===== config.mk =====
export PLATFORM = asap7
export DESIGN_NAME = inst_decode_pipe_flat
export DESIGN_NICKNAME = d
export VERILOG_FILES = /design/src/rtl/inst_decode_pipe_if.sv /design/src/rtl/inst_decode_pipe.sv /design/src/flat_wrapper.sv
export SDC_FILE = /design/constraint.sdc
export NUM_CORES = 1
export LEC_CHECK = 0
export BUFFER_PORTS_ARGS = -buffer_cell BUFx2_ASAP7_75t_R
export CAP_MARGIN = 20
export CORE_MARGIN = 1
export CORE_UTILIZATION = 30
export CORNER = WC
export DETAILED_ROUTE_END_ITERATION = 8
export MAX_ROUTING_LAYER = M5
export PLACE_DENSITY = 0.59
export SLEW_MARGIN = 0
export SYNTH_ARGS = -nofsm -noshare
export SYNTH_HDL_FRONTEND = slang
export SYNTH_SLANG_ARGS = --single-unit

===== constraint.sdc =====
# times in ps, capacitances in fF
create_clock -name iClk -period 490 [get_ports iClk]
set_input_delay 49 -clock iClk [delete_from_list [all_inputs] [get_ports iClk]]
set_output_delay 49 -clock iClk [all_outputs]
set_load 1 [all_outputs]

===== src/rtl/inst_decode_pipe_if.sv =====
// Fetch-to-execute channel of the instruction decode pipe: instruction input
// handshake, flush, and the decoded-entry output handshake.
interface inst_decode_pipe_if #(
    parameter int pXlen    = 32,
    parameter int pRegSelW = 5
);
    logic                iValid;
    logic                oReady;
    logic [31:0]         iInst;
    logic [pXlen-1:0]    iCurPc;
    logic                iFlushPipe;
    logic                oValid;
    logic                iReady;
    logic [6:0]          oOpcode;
    logic [pRegSelW-1:0] oRdAddr;
    logic [pRegSelW-1:0] oRs1Addr;
    logic [pRegSelW-1:0] oRs2Addr;
    logic [2:0]          oFunct3;
    logic [6:0]          oFunct7;
    logic [pXlen-1:0]    oImm;
    logic [pXlen-1:0]    oPc;
    logic [3:0]          oAluOp;
    logic                oLoad;
    logic                oStore;
    logic                oBranch;
    logic                oJump;
    logic                oRegWr;
    logic                oUseImm;
    logic                oUsePc;
    logic                oIllegal;

    // The decoder is the slave; fetch/execute together form the master view.
    modport slave (
        input  iValid, iInst, iCurPc, iFlushPipe, iReady,
        output oReady, oValid, oOpcode, oRdAddr, oRs1Addr, oRs2Addr, oFunct3,
               oFunct7, oImm, oPc, oAluOp, oLoad, oStore, oBranch, oJump,
               oRegWr, oUseImm, oUsePc, oIllegal
    );

    modport master (
        output iValid, iInst, iCurPc, iFlushPipe, iReady,
        input  oReady, oValid, oOpcode, oRdAddr, oRs1Addr, oRs2Addr, oFunct3,
               oFunct7, oImm, oPc, oAluOp, oLoad, oStore, oBranch, oJump,
               oRegWr, oUseImm, oUsePc, oIllegal
    );
endinterface


===== src/rtl/inst_decode_pipe.sv =====
// RV32I decoder with valid/ready on both sides, 1 or 2 register stages,
// illegal-instruction detection and flush.
module inst_decode_pipe #(
    parameter int pXlen    = 32,
    parameter int pStages  = 2,
    parameter int pRegSelW = 5
) (
    input logic               iClk,
    input logic               iRst,
    inst_decode_pipe_if.slave bus
);

    typedef struct packed {
        logic [6:0]          opcode;
        logic [pRegSelW-1:0] rd;
        logic [pRegSelW-1:0] rs1;
        logic [pRegSelW-1:0] rs2;
        logic [2:0]          funct3;
        logic [6:0]          funct7;
        logic [pXlen-1:0]    imm;
        logic [pXlen-1:0]    pc;
        logic [3:0]          aluOp;
        logic                load;
        logic                store;
        logic                branch;
        logic                jump;
        logic                regWr;
        logic                useImm;
        logic                usePc;
        logic                illegal;
    } decodeT;

    function automatic decodeT decode(input logic [31:0] inst, input logic [pXlen-1:0] pc);
        decodeT             d;
        logic signed [31:0] imm32;
        logic [2:0]         f3;
        logic [6:0]         f7;
        logic               ill;
        f3       = inst[14:12];
        f7       = inst[31:25];
        imm32    = '0;
        ill      = 1'b0;
        d        = '0;
        d.opcode = inst[6:0];
        d.rd     = pRegSelW'(inst[11:7]);
        d.rs1    = pRegSelW'(inst[19:15]);
        d.rs2    = pRegSelW'(inst[24:20]);
        d.funct3 = f3;
        d.funct7 = f7;
        d.pc     = pc;
        case (inst[6:0])
            7'b0000011: begin
                imm32 = {{20{inst[31]}}, inst[31:20]};
                {d.load, d.regWr, d.useImm} = 3'b111;
                ill = (f3 == 3'b011) || (f3 == 3'b110) || (f3 == 3'b111);
            end
            7'b0100011: begin
                imm32 = {{20{inst[31]}}, inst[31:25], inst[11:7]};
                {d.store, d.useImm} = 2'b11;
                ill = (f3 > 3'b010);
            end
            7'b0110011: begin
                d.aluOp = {inst[30], f3};
                d.regWr = 1'b1;
                ill = !((f7 == 7'b0000000) ||
                        (f7 == 7'b0100000 && (f3 == 3'b000 || f3 == 3'b101)));
            end
            7'b0010011: begin
                imm32   = {{20{inst[31]}}, inst[31:20]};
                // Only SRAI/SRLI use inst[30] as an opcode bit; for ADDI etc. it is immediate.
                d.aluOp = {(f3 == 3'b101) ? inst[30] : 1'b0, f3};
                {d.regWr, d.useImm} = 2'b11;
                ill = ((f3 == 3'b001) && (f7 != 7'b0000000)) ||
                      ((f3 == 3'b101) && (f7 != 7'b0000000) && (f7 != 7'b0100000));
            end
            7'b0110111: begin
                imm32   = {inst[31:12], 12'b0};
                d.aluOp = 4'b1111;
                {d.regWr, d.useImm} = 2'b11;
            end
            7'b0010111: begin
                imm32 = {inst[31:12], 12'b0};
                {d.regWr, d.useImm, d.usePc} = 3'b111;
            end
            7'b1101111: begin
                imm32 = {{11{inst[31]}}, inst[31], inst[19:12], inst[20], inst[30:21], 1'b0};
                {d.jump, d.regWr, d.usePc} = 3'b111;
            end
            7'b1100111: begin
                imm32 = {{20{inst[31]}}, inst[31:20]};
                {d.jump, d.regWr, d.usePc} = 3'b111;
                ill = (f3 != 3'b000);
            end
            7'b1100011: begin
                imm32   = {{19{inst[31]}}, inst[31], inst[7], inst[30:25], inst[11:8], 1'b0};
                d.aluOp = {1'b0, f3};
                {d.branch, d.usePc, d.useImm} = 3'b111;
                ill = (f3 == 3'b010) || (f3 == 3'b011);
            end
            7'b0001111, 7'b1110011: ;
            default: ill = 1'b1;
        endcase
        d.imm = pXlen'(imm32);
        if (ill) begin
            {d.load, d.store, d.branch, d.jump, d.regWr, d.useImm, d.usePc} = '0;
            d.imm   = '0;
            d.aluOp = '0;
        end
        d.illegal = ill;
        return d;
    endfunction

    logic             readyEn;
    logic             lastAdv;
    logic             lastInValid;
    logic [31:0]      lastInInst;
    logic [pXlen-1:0] lastInPc;
    logic             outValid;
    decodeT           outReg;

    assign lastAdv = !outValid || bus.iReady;

    // Input is refused until the first clock edge after reset release.
    always_ff @(posedge iClk or negedge iRst) begin
        if (!iRst) readyEn <= 1'b0;
        else       readyEn <= 1'b1;
    end

    generate
        if (pStages == 2) begin : gTwoStage
            logic             s1Valid;
            logic [31:0]      s1Inst;
            logic [pXlen-1:0] s1Pc;
            logic             s1Adv;

            assign s1Adv      = !s1Valid || lastAdv;
            assign bus.oReady = readyEn && s1Adv;

            // NOTE: sequential state uses non-blocking assignments so every flop samples pre-edge values.
            always_ff @(posedge iClk or negedge iRst) begin
                if (!iRst) begin
                    s1Valid <= 1'b0;
                    s1Inst  <= '0;
                    s1Pc    <= '0;
                end else begin
                    if (bus.iFlushPipe) s1Valid <= 1'b0;
                    else if (s1Adv)     s1Valid <= bus.iValid && readyEn;
                    if (bus.iValid && bus.oReady && !bus.iFlushPipe) begin
                        s1Inst <= bus.iInst;
                        s1Pc   <= bus.iCurPc;
                    end
                end
            end

            assign lastInValid = s1Valid;
            assign lastInInst  = s1Inst;
            assign lastInPc    = s1Pc;
        end else begin : gOneStage
            assign bus.oReady  = readyEn && lastAdv;
            assign lastInValid = bus.iValid && readyEn;
            assign lastInInst  = bus.iInst;
            assign lastInPc    = bus.iCurPc;
        end
    endgenerate

    always_ff @(posedge iClk or negedge iRst) begin
        if (!iRst) begin
            outValid <= 1'b0;
            outReg   <= '0;
        end else begin
            if (bus.iFlushPipe) outValid <= 1'b0;
            else if (lastAdv)   outValid <= lastInValid;
            if (lastInValid && lastAdv && !bus.iFlushPipe)
                outReg <= decode(lastInInst, lastInPc);
        end
    end

    assign bus.oValid   = outValid;
    assign bus.oOpcode  = outReg.opcode;
    assign bus.oRdAddr  = outReg.rd;
    assign bus.oRs1Addr = outReg.rs1;
    assign bus.oRs2Addr = outReg.rs2;
    assign bus.oFunct3  = outReg.funct3;
    assign bus.oFunct7  = outReg.funct7;
    assign bus.oImm     = outReg.imm;
    assign bus.oPc      = outReg.pc;
    assign bus.oAluOp   = outReg.aluOp;
    // NOTE: data registers may hold stale values after a flush, so flags are gated by oValid.
    assign bus.oLoad    = outValid && outReg.load;
    assign bus.oStore   = outValid && outReg.store;
    assign bus.oBranch  = outValid && outReg.branch;
    assign bus.oJump    = outValid && outReg.jump;
    assign bus.oRegWr   = outValid && outReg.regWr;
    assign bus.oUseImm  = outValid && outReg.useImm;
    assign bus.oUsePc   = outValid && outReg.usePc;
    assign bus.oIllegal = outValid && outReg.illegal;

endmodule

===== src/flat_wrapper.sv =====
// flat-port wrapper written by rule: the top's interface ports become plain ports
module inst_decode_pipe_flat 
#(
    parameter int pXlen    = 32,
    parameter int pStages  = 2,
    parameter int pRegSelW = 5
)
  (iClk, iRst, bus_iValid, bus_iInst, bus_iCurPc, bus_iFlushPipe, bus_iReady, bus_oReady, bus_oValid, bus_oOpcode, bus_oRdAddr, bus_oRs1Addr, bus_oRs2Addr, bus_oFunct3, bus_oFunct7, bus_oImm, bus_oPc, bus_oAluOp, bus_oLoad, bus_oStore, bus_oBranch, bus_oJump, bus_oRegWr, bus_oUseImm, bus_oUsePc, bus_oIllegal);
  inst_decode_pipe_if #(.pXlen(pXlen), .pRegSelW(pRegSelW)) bus_i ();
  input logic iClk;
  input logic iRst;
  input wire logic [$bits(bus_i.iValid)-1:0] bus_iValid;
  input wire logic [$bits(bus_i.iInst)-1:0] bus_iInst;
  input wire logic [$bits(bus_i.iCurPc)-1:0] bus_iCurPc;
  input wire logic [$bits(bus_i.iFlushPipe)-1:0] bus_iFlushPipe;
  input wire logic [$bits(bus_i.iReady)-1:0] bus_iReady;
  output wire logic [$bits(bus_i.oReady)-1:0] bus_oReady;
  output wire logic [$bits(bus_i.oValid)-1:0] bus_oValid;
  output wire logic [$bits(bus_i.oOpcode)-1:0] bus_oOpcode;
  output wire logic [$bits(bus_i.oRdAddr)-1:0] bus_oRdAddr;
  output wire logic [$bits(bus_i.oRs1Addr)-1:0] bus_oRs1Addr;
  output wire logic [$bits(bus_i.oRs2Addr)-1:0] bus_oRs2Addr;
  output wire logic [$bits(bus_i.oFunct3)-1:0] bus_oFunct3;
  output wire logic [$bits(bus_i.oFunct7)-1:0] bus_oFunct7;
  output wire logic [$bits(bus_i.oImm)-1:0] bus_oImm;
  output wire logic [$bits(bus_i.oPc)-1:0] bus_oPc;
  output wire logic [$bits(bus_i.oAluOp)-1:0] bus_oAluOp;
  output wire logic [$bits(bus_i.oLoad)-1:0] bus_oLoad;
  output wire logic [$bits(bus_i.oStore)-1:0] bus_oStore;
  output wire logic [$bits(bus_i.oBranch)-1:0] bus_oBranch;
  output wire logic [$bits(bus_i.oJump)-1:0] bus_oJump;
  output wire logic [$bits(bus_i.oRegWr)-1:0] bus_oRegWr;
  output wire logic [$bits(bus_i.oUseImm)-1:0] bus_oUseImm;
  output wire logic [$bits(bus_i.oUsePc)-1:0] bus_oUsePc;
  output wire logic [$bits(bus_i.oIllegal)-1:0] bus_oIllegal;
  assign bus_i.iValid = bus_iValid;
  assign bus_i.iInst = bus_iInst;
  assign bus_i.iCurPc = bus_iCurPc;
  assign bus_i.iFlushPipe = bus_iFlushPipe;
  assign bus_i.iReady = bus_iReady;
  assign bus_oReady = bus_i.oReady;
  assign bus_oValid = bus_i.oValid;
  assign bus_oOpcode = bus_i.oOpcode;
  assign bus_oRdAddr = bus_i.oRdAddr;
  assign bus_oRs1Addr = bus_i.oRs1Addr;
  assign bus_oRs2Addr = bus_i.oRs2Addr;
  assign bus_oFunct3 = bus_i.oFunct3;
  assign bus_oFunct7 = bus_i.oFunct7;
  assign bus_oImm = bus_i.oImm;
  assign bus_oPc = bus_i.oPc;
  assign bus_oAluOp = bus_i.oAluOp;
  assign bus_oLoad = bus_i.oLoad;
  assign bus_oStore = bus_i.oStore;
  assign bus_oBranch = bus_i.oBranch;
  assign bus_oJump = bus_i.oJump;
  assign bus_oRegWr = bus_i.oRegWr;
  assign bus_oUseImm = bus_i.oUseImm;
  assign bus_oUsePc = bus_i.oUsePc;
  assign bus_oIllegal = bus_i.oIllegal;
  inst_decode_pipe #(.pXlen(pXlen), .pStages(pStages), .pRegSelW(pRegSelW)) u_core (.iClk(iClk), .iRst(iRst), .bus(bus_i));
endmodule

======== After elaboration in Yosys (flattened, before gate mapping) ========
Index checks and enable logic that the tools add are counted.
word-level totals
  input bits .............................. 69
  memories ................................ 0
  memory bits (writable) .................. 0
  bits in registers ....................... 175
  bits in latches ......................... 0
  bits in read-only memories .............. 0
  logic and storage cells ................. 103
cells by class
  magnitude comparators ................... 1
  reductions and logical operators ........ 43
  div/mod/pow operators ................... 0
  multiplexer cells ....................... 18
  add/sub/neg operators ................... 0
  eq/ne operators ......................... 19
  shifts and indexed selects .............. 0
  bitwise gates (word level) .............. 0
  multiply operators ...................... 0
operator list
  cell                count
  $pmux 32 s5         1
  $mux 32             1
  $eq 7x6->1 const B  4
  $eq 7x7->1 const B  4
  $logic_and 1x1->1   18
  $pmux 4 s4          1
  $eq 7x5->1 const B  2
  $mux 1              13
  $mux 11             1
  $eq 3x3->1 const B  3
  $logic_or 1x1->1    8
  $eq 7x2->1 const B  1
  $eq 7x4->1 const B  1
  $logic_not 7->1     1
  $ne 7x6->1 const B  1
  $pmux 1 s7          1
  $reduce_bool 7->1   1
  $reduce_or 7->1     1
  $eq 3x2->1 const B  2
  $reduce_or 6->1     1
  $reduce_or 5->1     1
  $logic_not 1->1     4
  $reduce_bool 2->1   2
  $reduce_or 2->1     2
  other kinds (6)     6

======== Logic depth before layout (Yosys ltp) ========
Gate-level depths: netlist (run 1).
  word-level depth ........................ 8
  mapped depth ............................ 10
  depth with buffers taken out ............ 5

======== Least setup slack after synthesis (run 1) ========
No wires, ideal clock.
  kind .................................... register -> register
  start point ............................. register u_core.gTwoStage.s1Inst[0]
  end point ............................... register u_core.outReg, in the netlist u_core.bus.oImm[30]
  path slack .............................. -18.2 ps
  required time ........................... 457.0 ps
  arrival time ............................ 475.2 ps
  buffers on the path ..................... 5
  stages on the path, launching flop included .. 11
  path through ............................ DFFASRHQNx1 > BUFx6f > OR2x2 > OR4x1 > BUFx2 > AND4x1 > BUFx3 > BUFx3 > OAI22x1 > AO32x1 > BUFx3
between the ends
  cells in the longest elaborated chain, start to end .. 5
  elaborated cells on any way between the ends .. 18
  those cells by class .................... eq/ne: 11; mux: 4; reduce/logical: 3
RTL lines
  element                                   line                     source
  start: declaration                        inst_decode_pipe.sv:132  logic [31:0] s1Inst;
  start signal: assignment                  inst_decode_pipe.sv:149  s1Inst <= bus.iInst;
  $eq 7x4->1, or another cell as far along  inst_decode_pipe.sv:51   case (inst[6:0])
  $reduce_or 5->1 (no source line)          --
  $pmux 1 s7                                inst_decode_pipe.sv:51
  $mux 1                                    inst_decode_pipe.sv:173  if (lastInValid && lastAdv && !bus.iFlushPipe)
  $mux 32 *                                 inst_decode_pipe.sv:104  if (ill) begin
  end signal: assignment                    inst_decode_pipe.sv:174  outReg <= decode(lastInInst, lastInPc);
  end: declaration                          inst_decode_pipe.sv:119  decodeT outReg;
Every way passes the cells marked *; elsewhere a longest branch is shown, timed or not. The select of a mux whose other input is x is not followed.
A chain may end at the register's enable or synchronous reset.

======== Final worst setup path (run 1) ========
  start point ............................. register u_core.gTwoStage.s1Inst[0]
  end point ............................... register u_core.outReg, in the netlist u_core.bus.oImm[2]
Same word-level chain as after synthesis.

==> results of run 1 <==
## worst register-to-register path, stage delays in order (launching register included)
cell and delay (ps):
DFFASRHQNx1 104, BUFx2 52, NOR3x1 32, AND3x1 54, AO221x1 46, OA211x2 58
BUFx6f 46, AO32x1 49
## through the flow
| step | utilization | setup TNS, ps |
|---|---|---|
| after floorplan | - | -242.7 |
| after global placement | 0.3374 | -25.09 |
| after detailed placement | 0.3374 | -100.2 |
| after CTS | 0.3841 | 0 |
| after global routing | 0.3851 | 0 |
| final | 0.3851 | 0 |
## power breakdown
part           internal [mW]  switching (mW)
logic                  0.138           0.117
registers              0.337          0.0349
clock network          0.147           0.129
## flip-flops by register name (all words and copies together), names as in the netlist
| signal | count |
|---|---|
| u_core.bus.oFunct3 | 3 |
| u_core.bus.oFunct7 | 7 |
| u_core.bus.oAluOp | 4 |
| u_core.gTwoStage.s1Inst | 32 |
| u_core.outReg | 8 |
| u_core.bus.oImm | 32 |
| u_core.bus.oRdAddr | 5 |
| u_core.bus.oValid | 1 |
| u_core.bus.oRs1Addr | 5 |
| u_core.gTwoStage.s1Pc | 32 |
| u_core.bus.oPc | 32 |
| u_core.gTwoStage.s1Valid | 1 |
| u_core.bus.oOpcode | 7 |
| u_core.bus.oRs2Addr | 5 |
| u_core.readyEn | 1 |
## routing by layer
layer  share of wire  routed length [um]  vias to the layer above  global-route usage
M5             0.044                 129                        0             0.02508
M4             0.080                 235                      102             0.02521
M1                 -                   -                     3495                   -
M3              0.48                1407                      431              0.1385
M7                 0                   0                        -                   -
M2              0.40                1177                     5049              0.1578
M6                 0                   0                        0                   -
## worst max path at each step
stage                                            to  cells after the start                                   start  slack [ps]
floorplan            u_core.bus.oImm[0]$_DFFE_PN0P_                      9  u_core.gTwoStage.s1Inst[0]$_DFFE_PN0P_         -10
global placement    u_core.bus.oImm[30]$_DFFE_PN0P_                      6  u_core.gTwoStage.s1Inst[0]$_DFFE_PN0P_          -3
detailed placement   u_core.bus.oImm[2]$_DFFE_PN0P_                      6  u_core.gTwoStage.s1Inst[0]$_DFFE_PN0P_          -6
CTS                    u_core.outReg[3]$_DFFE_PN0P_                      7  u_core.gTwoStage.s1Inst[0]$_DFFE_PN0P_           5
global route         u_core.bus.oImm[2]$_DFFE_PN0P_                      7  u_core.gTwoStage.s1Inst[0]$_DFFE_PN0P_           2
finish               u_core.bus.oImm[2]$_DFFE_PN0P_                      7  u_core.gTwoStage.s1Inst[0]$_DFFE_PN0P_          18
## cells by family after synthesis
group                  Yosys count
AO/OA/AOI/OAI                  226
AND/OR/NAND/NOR                198
flip-flops                     175
XOR/XNOR                         1
buffers and inverters          310
other                            1
## what timing repair did
action,CTS,global route
pin swaps,0,1
setup endpoints to repair,30,32
hold buffers,198,4
endpoints found under the hold margin,129,4
setup buffers,0,1
## layout by cell type (no fill, tap or decap), types with 6 or more instances in the layout
| cell | count |
|---|---|
| DFFASRHQNx1 | 175 |
| BUFx2 | 405 |
| AND2x2 | 15 |
| OA21x2 | 69 |
| BUFx10 | 18 |
| OAI21x1 | 9 |
| INVx1 | 121 |
| OR4x1 | 7 |
| OA211x2 | 6 |
| AO31x2 | 7 |
| NAND2x1 | 70 |
| NOR2x1 | 82 |
| BUFx6f | 12 |
| AND3x1 | 9 |
| AO21x1 | 73 |
| TIEHIx1 | 176 |
| AO32x1 | 32 |
| AO22x1 | 8 |
| OAI22x1 | 16 |
## layout make-up
cell class	count	area [um^2]
Multi-Input combinational cell	425	42.68
Fill cell	2124	261.6
Tap cell	152	4.432
Timing Repair Buffer	424	32.11
Sequential cell	175	66.34
Clock buffer	22	4.199
Clock inverter	10	1.123
Inverter	121	5.293
Tie cell	176	7.698
==> run summary, run 1 <==
Initial Util: 0.3041
Main synth FF type: DFFASRHQNx1
HPWL after detailed placement: 2078 um
Die Wd: 22.77 um
CP max stage cell: DFFASRHQNx1
synthesis-to-layout area growth: 26.65%
GRT Overall Usage: 0.09188
Slew Viols, Final: 0
crit path DAT: 568 ps
simple-gate share of the synthesized area: 0.1365
Worst-path clk slew: 26 ps
Cell Rows: 76
CP required: 586 ps
Max Root-Sink Buffers: 2
Setup WS pre-CTS: -6.371 ps
Async S/R FF share, synth: 1.000
final cell count without fillers: 1505
Final Hold Violating Endpoints: 0
Worst-Skew Late Latency: 129 ps
Fmax: 2.120 GHz
Syn Inst Count: 911
# port buffers: 178
worst-path fanout max: 19
H-tree lvl count: 4
Final #Nets: 1409
FF-to-FF path depth: 7
WP buf/inv: 2
Iter 0 DRT Violations: 127
final WL: 2949 um
Core Box Area: 425.5 um^2
DP Cell Count: 1270
vias per cell: 6.031
Compound-Gate Fraction of Synth Area: 0.1915
RSZ-0062 raised after global routing: no
final design area excluding fillers: 163.9 um^2
Post-Syn Area per Cell: 0.1420 um^2
RR Startpoint: u_core.gTwoStage.s1Inst[0]$_DFFE_PN0P_
fin crit period: 471.6 ps
final setup violating endpoints: 0
max incr delay on CP: 104 ps
Tcrit/Tclk final: 0.9625
Worst Tran Pin Value: 159.6 ps
Seq/Total Area, Yosys: 0.5127
number of global-route vias before repair: 8523
Worst R2R Setup Slack: 18 ps
CTS tree: done
number of diodes: 0
FF-to-FF End: u_core.bus.oImm[2]$_DFFE_PN0P_
status: finished, final reports clean
placer congestion estimate: 0.5981
post-synthesis register bit count: 175
DRC errors left: 0
Post-synth top cells: DFFASRHQNx1 (175), BUFx2 (153), INVx1 (121)
top post-synthesis cells by area: DFFASRHQNx1 (51%), BUFx2 (8.6%), NOR2x1 (5.5%)
Setup CP Type: flip-flop to flip-flop
share of cells above drive strength 1: 0.4124
Sink Count: 175
Hold Crit Class: input pin to async pin
pin count of the biggest net entering global routing: 64
via count: 9077
worst setup margin: 18.37 ps
drt pass-1 iters: 4
cell family with most CP delay: compound AO/OA/AOI/OAI gates
CTS root buf: BUFx4
cell taking the most area after synthesis: DFFASRHQNx1
adder-cell area share of the yosys netlist: 0
Total Power: 0.9042 mW
CP Launch Type: flip-flop
post-synthesis xor/xnor area fraction: 0.001240
Distinct cells, synth: 30
WL/cell: 1.959 um
Post-DP Area: 143.6 um^2
Post-DRT Antenna Nets: 0
VDD IR max: 1.861 mV
largest family of logic cells by synthesized area: compound AO/OA/AOI/OAI gates
dominant cell by count in the synthesized netlist: DFFASRHQNx1
TritonCTS Buffers: 17
Slew headroom: 0.5013
cell area power density: 5518 nW/um^2
Yosys warnings: 1
io pins: 179
Max Cap Viol: 0
overflow left after global routing: 0
chip height: 22.77 um
clock skew: 8.089 ps
DIE AREA: 518.3 um^2
area share of the largest cell type after synthesis: 0.5127
Crit. End Element: flip-flop
Leak: 1626 nW
Post-Syn Area: 129.4 um^2
crit-path cells: BUFx2 -> NOR3x1 -> AND3x1 -> AO221x1 -> OA211x2 -> BUFx6f -> AO32x1
global-route wire length before repair: 4500 um
WHS: 3.570 ps
Power figures use the tool's default switching activity.
==> run 2: changes to the inputs <==
ABC_AREA = 1   (was unset)
PLACE_DENSITY = 0.58   (was 0.59)
==> run 2 against run 1 <==
  * Sequential share of layout area down 1.2 points
  * Largest cell class unchanged
  * Core utilization grew 0.51 points
  * Critical path depth grew 3
  * Worst setup slack got worse by 1.4 ps
  * Global-route usage increased by 0.067 points
  * Register-to-register slack about the same
  * Final cell count grew 5.4%
  * Highest routed layer unchanged
  * Design area rose by 3.2%
  * Wire length is 0.31% lower
  * Worst hold slack improved by 12 ps
  * Critical endpoint is now u_core.bus.oImm[0]$_DFFE_PN0P_
  * Critical path type unchanged
  * Flip-flop and latch count stayed put
==> run summary, run 2 <==
clock skew: 16.07 ps
M4 Wirelength: 236 um
commonest non-fill, non-tap cell in the layout: BUFx2
most frequent cells in the layout: BUFx2 (408), TIEHIx1 (176), DFFASRHQNx1 (175)
Max Root-Sink Buffers: 2
status: finished, final reports clean
TritonCTS Buffers: 17
io pins: 179
Worst R2R Setup Slack: 17 ps
CTS tree: done
Worst-path clk slew: 28 ps
Crit. End Element: flip-flop
Post-synth top cells: DFFASRHQNx1 (175), NOR2x1 (170), AO21x1 (134)
Leak: 1722 nW
number of global-route vias before repair: 8838
CP Launch Type: flip-flop
post-synthesis register bit count: 175
M3 WL: 1433 um
RSZ-0062 raised after global routing: no
FF-to-FF path depth: 10
Sink Count: 175
Iter 0 DRT Violations: 182
Final #Nets: 1489
worst-path fanout max: 8
# port buffers: 178
number of diodes: 0
Slew headroom: 0.4651
Post-DP Area: 148.3 um^2
final WL: 2940 um
Final Hold Violating Endpoints: 0
cell taking the most area after synthesis: DFFASRHQNx1
M2 WL: 1184 um
final design area excluding fillers: 169.1 um^2
drt pass-1 iters: 3
synthesis-to-layout area growth: 28.90%
placer congestion estimate: 0.5778
Tcrit/Tclk final: 0.9654
Hold Crit Class: input pin to flip-flop
Main synth FF type: DFFASRHQNx1
overflow left after global routing: 0
Post-Syn Area: 131.2 um^2
Seq/Total Area, Yosys: 0.5057
chip height: 22.91 um
Post-Syn Area per Cell: 0.1382 um^2
CP required: 584 ps
dominant cell by count in the synthesized netlist: DFFASRHQNx1
vias per cell: 5.755
Critical Path Sink: u_core.bus.oImm[0]$_DFFE_PN0P_
Setup CP Type: flip-flop to flip-flop
Cell Rows: 77
share of cells above drive strength 1: 0.3643
Fmax: 2.114 GHz
global-route wire length before repair: 4660 um
Worst Tran Pin Value: 171.2 ps
final setup violating endpoints: 0
CTS root buf: BUFx4
GRT Overall Usage: 0.09255
Slew Viols, Final: 0
Total Power: 0.8952 mW
crit path DAT: 567 ps
Critical Path Source: u_core.gTwoStage.s1Inst[2]$_DFFE_PN0P_
Die Wd: 22.91 um
Worst-Skew Late Latency: 141 ps
top post-synthesis cells by area: DFFASRHQNx1 (51%), NOR2x1 (11%), AO21x1 (8.9%)
Post-DRT Antenna Nets: 0
WHS: 15.95 ps
Core Box Area: 433.3 um^2
via count: 9133
Initial Util: 0.3027
DIE AREA: 524.9 um^2
pin count of the biggest net entering global routing: 67
RR Startpoint: u_core.gTwoStage.s1Inst[2]$_DFFE_PN0P_
HPWL after detailed placement: 2120 um
TNS Setup: 0 ps
FF-to-FF End: u_core.bus.oImm[0]$_DFFE_PN0P_
Yosys warnings: 1
H-tree lvl count: 4
DRC errors left: 0
cell area power density: 5294 nW/um^2
VDD IR max: 2.149 mV
area share of the largest cell type after synthesis: 0.5057
Distinct cells, synth: 30
fin crit period: 473.0 ps
WL/cell: 1.853 um
Async S/R FF share, synth: 1.000
Max Cap Viol: 0
Syn Inst Count: 949
run 2: changes by cell type in the layout (fill, tap and decap cells not counted), moves of 8 or more:
cell,previous run,this run
AO21x1,73,134
AO22x1,8,0
AO32x1,32,0
AOI21x1,1,9
NAND2x1,70,46
NAND2x2,0,9
NOR2x1,82,169
OA21x2,69,14
OAI21x1,9,42
run 2: layout make-up:
type                            instances  area, um^2
Fill cell                            2210       264.3
Timing Repair Buffer                  427       32.53
Tap cell                              154       4.491
Multi-Input combinational cell        491       47.18
Inverter                              132       5.919
Clock inverter                          7      0.6415
Sequential cell                       175       66.34
Clock buffer                           25       4.287
Tie cell                              176       7.698
run 2: worst min-delay path by stage:
stage                                                    to  depth (start not counted)  slack (ps)           from
global placement    u_core.gTwoStage.s1Inst[10]$_DFFE_PN0P_                          1          84           iRst
floorplan                  u_core.bus.oAluOp[0]$_DFFE_PN0P_                          0          21           iRst
detailed placement        u_core.bus.oRdAddr[1]$_DFFE_PN0P_                          1          79           iRst
CTS                    u_core.gTwoStage.s1Pc[1]$_DFFE_PN0P_                          5          10  bus_iCurPc[1]
global route        u_core.gTwoStage.s1Inst[11]$_DFFE_PN0P_                          5           3  bus_iInst[11]
finish              u_core.gTwoStage.s1Inst[11]$_DFFE_PN0P_                          5          16  bus_iInst[11]
run 2: through the flow:
step | utilization | cells | worst slack [ps]
floorplan | - | 1124 | 34.76
global placement | 0.3423 | 1346 | 0.9301
detailed placement | 0.3423 | 1346 | -5.650
CTS | 0.3889 | 1584 | 2.171
global route | 0.3902 | 1587 | 0.6350
finish | 0.3902 | 1587 | 16.97
run 2: power by group:
| part | internal [mW] | switching, mW | leakage (nW) |
|---|---|---|---|
| clock network | 0.144 | 0.126 | 95.7 |
| logic | 0.134 | 0.123 | 1250 |
| registers | 0.329 | 0.0372 | 380 |
run 2: logic make-up (layout without fill, tap and decap cells):
logic type / count (synthesis) / in the layout / synth area share
flip-flops: 175 / 175 / 0.5057
AO/OA/AOI/OAI: 216 / 216 / 0.1643
other: 1 / 176 / 0.0003334
AND/OR/NAND/NOR: 275 / 275 / 0.1936
buffers and inverters: 282 / 591 / 0.1360
run 2: critical path, stage by stage, from the launching register on:
cell,delay [ps]
DFFASRHQNx1,122
NAND2x2,46
NOR2x2,46
NAND2x1,31
NOR2x1,21
NAND2x1,20
NAND2x1,22
NOR2x2,26
NAND2x1,34
BUFx6f,44
OAI22x1,22
run 2: routing by layer:
metal,share of wire,GRT usage
M7,0,-
M2,0.40,0.1580
M3,0.49,0.1396
M5,0.029,0.02070
M6,0,-
M4,0.080,0.03073
run 2: timing repair:
action                                  CTS  global route
pin swaps                                 1             0
hold endpoints to repair                132             0
cloned                                    0             0
setup buffers                             3             3
endpoints found under the setup margin   26            26
hold buffers                            203             0
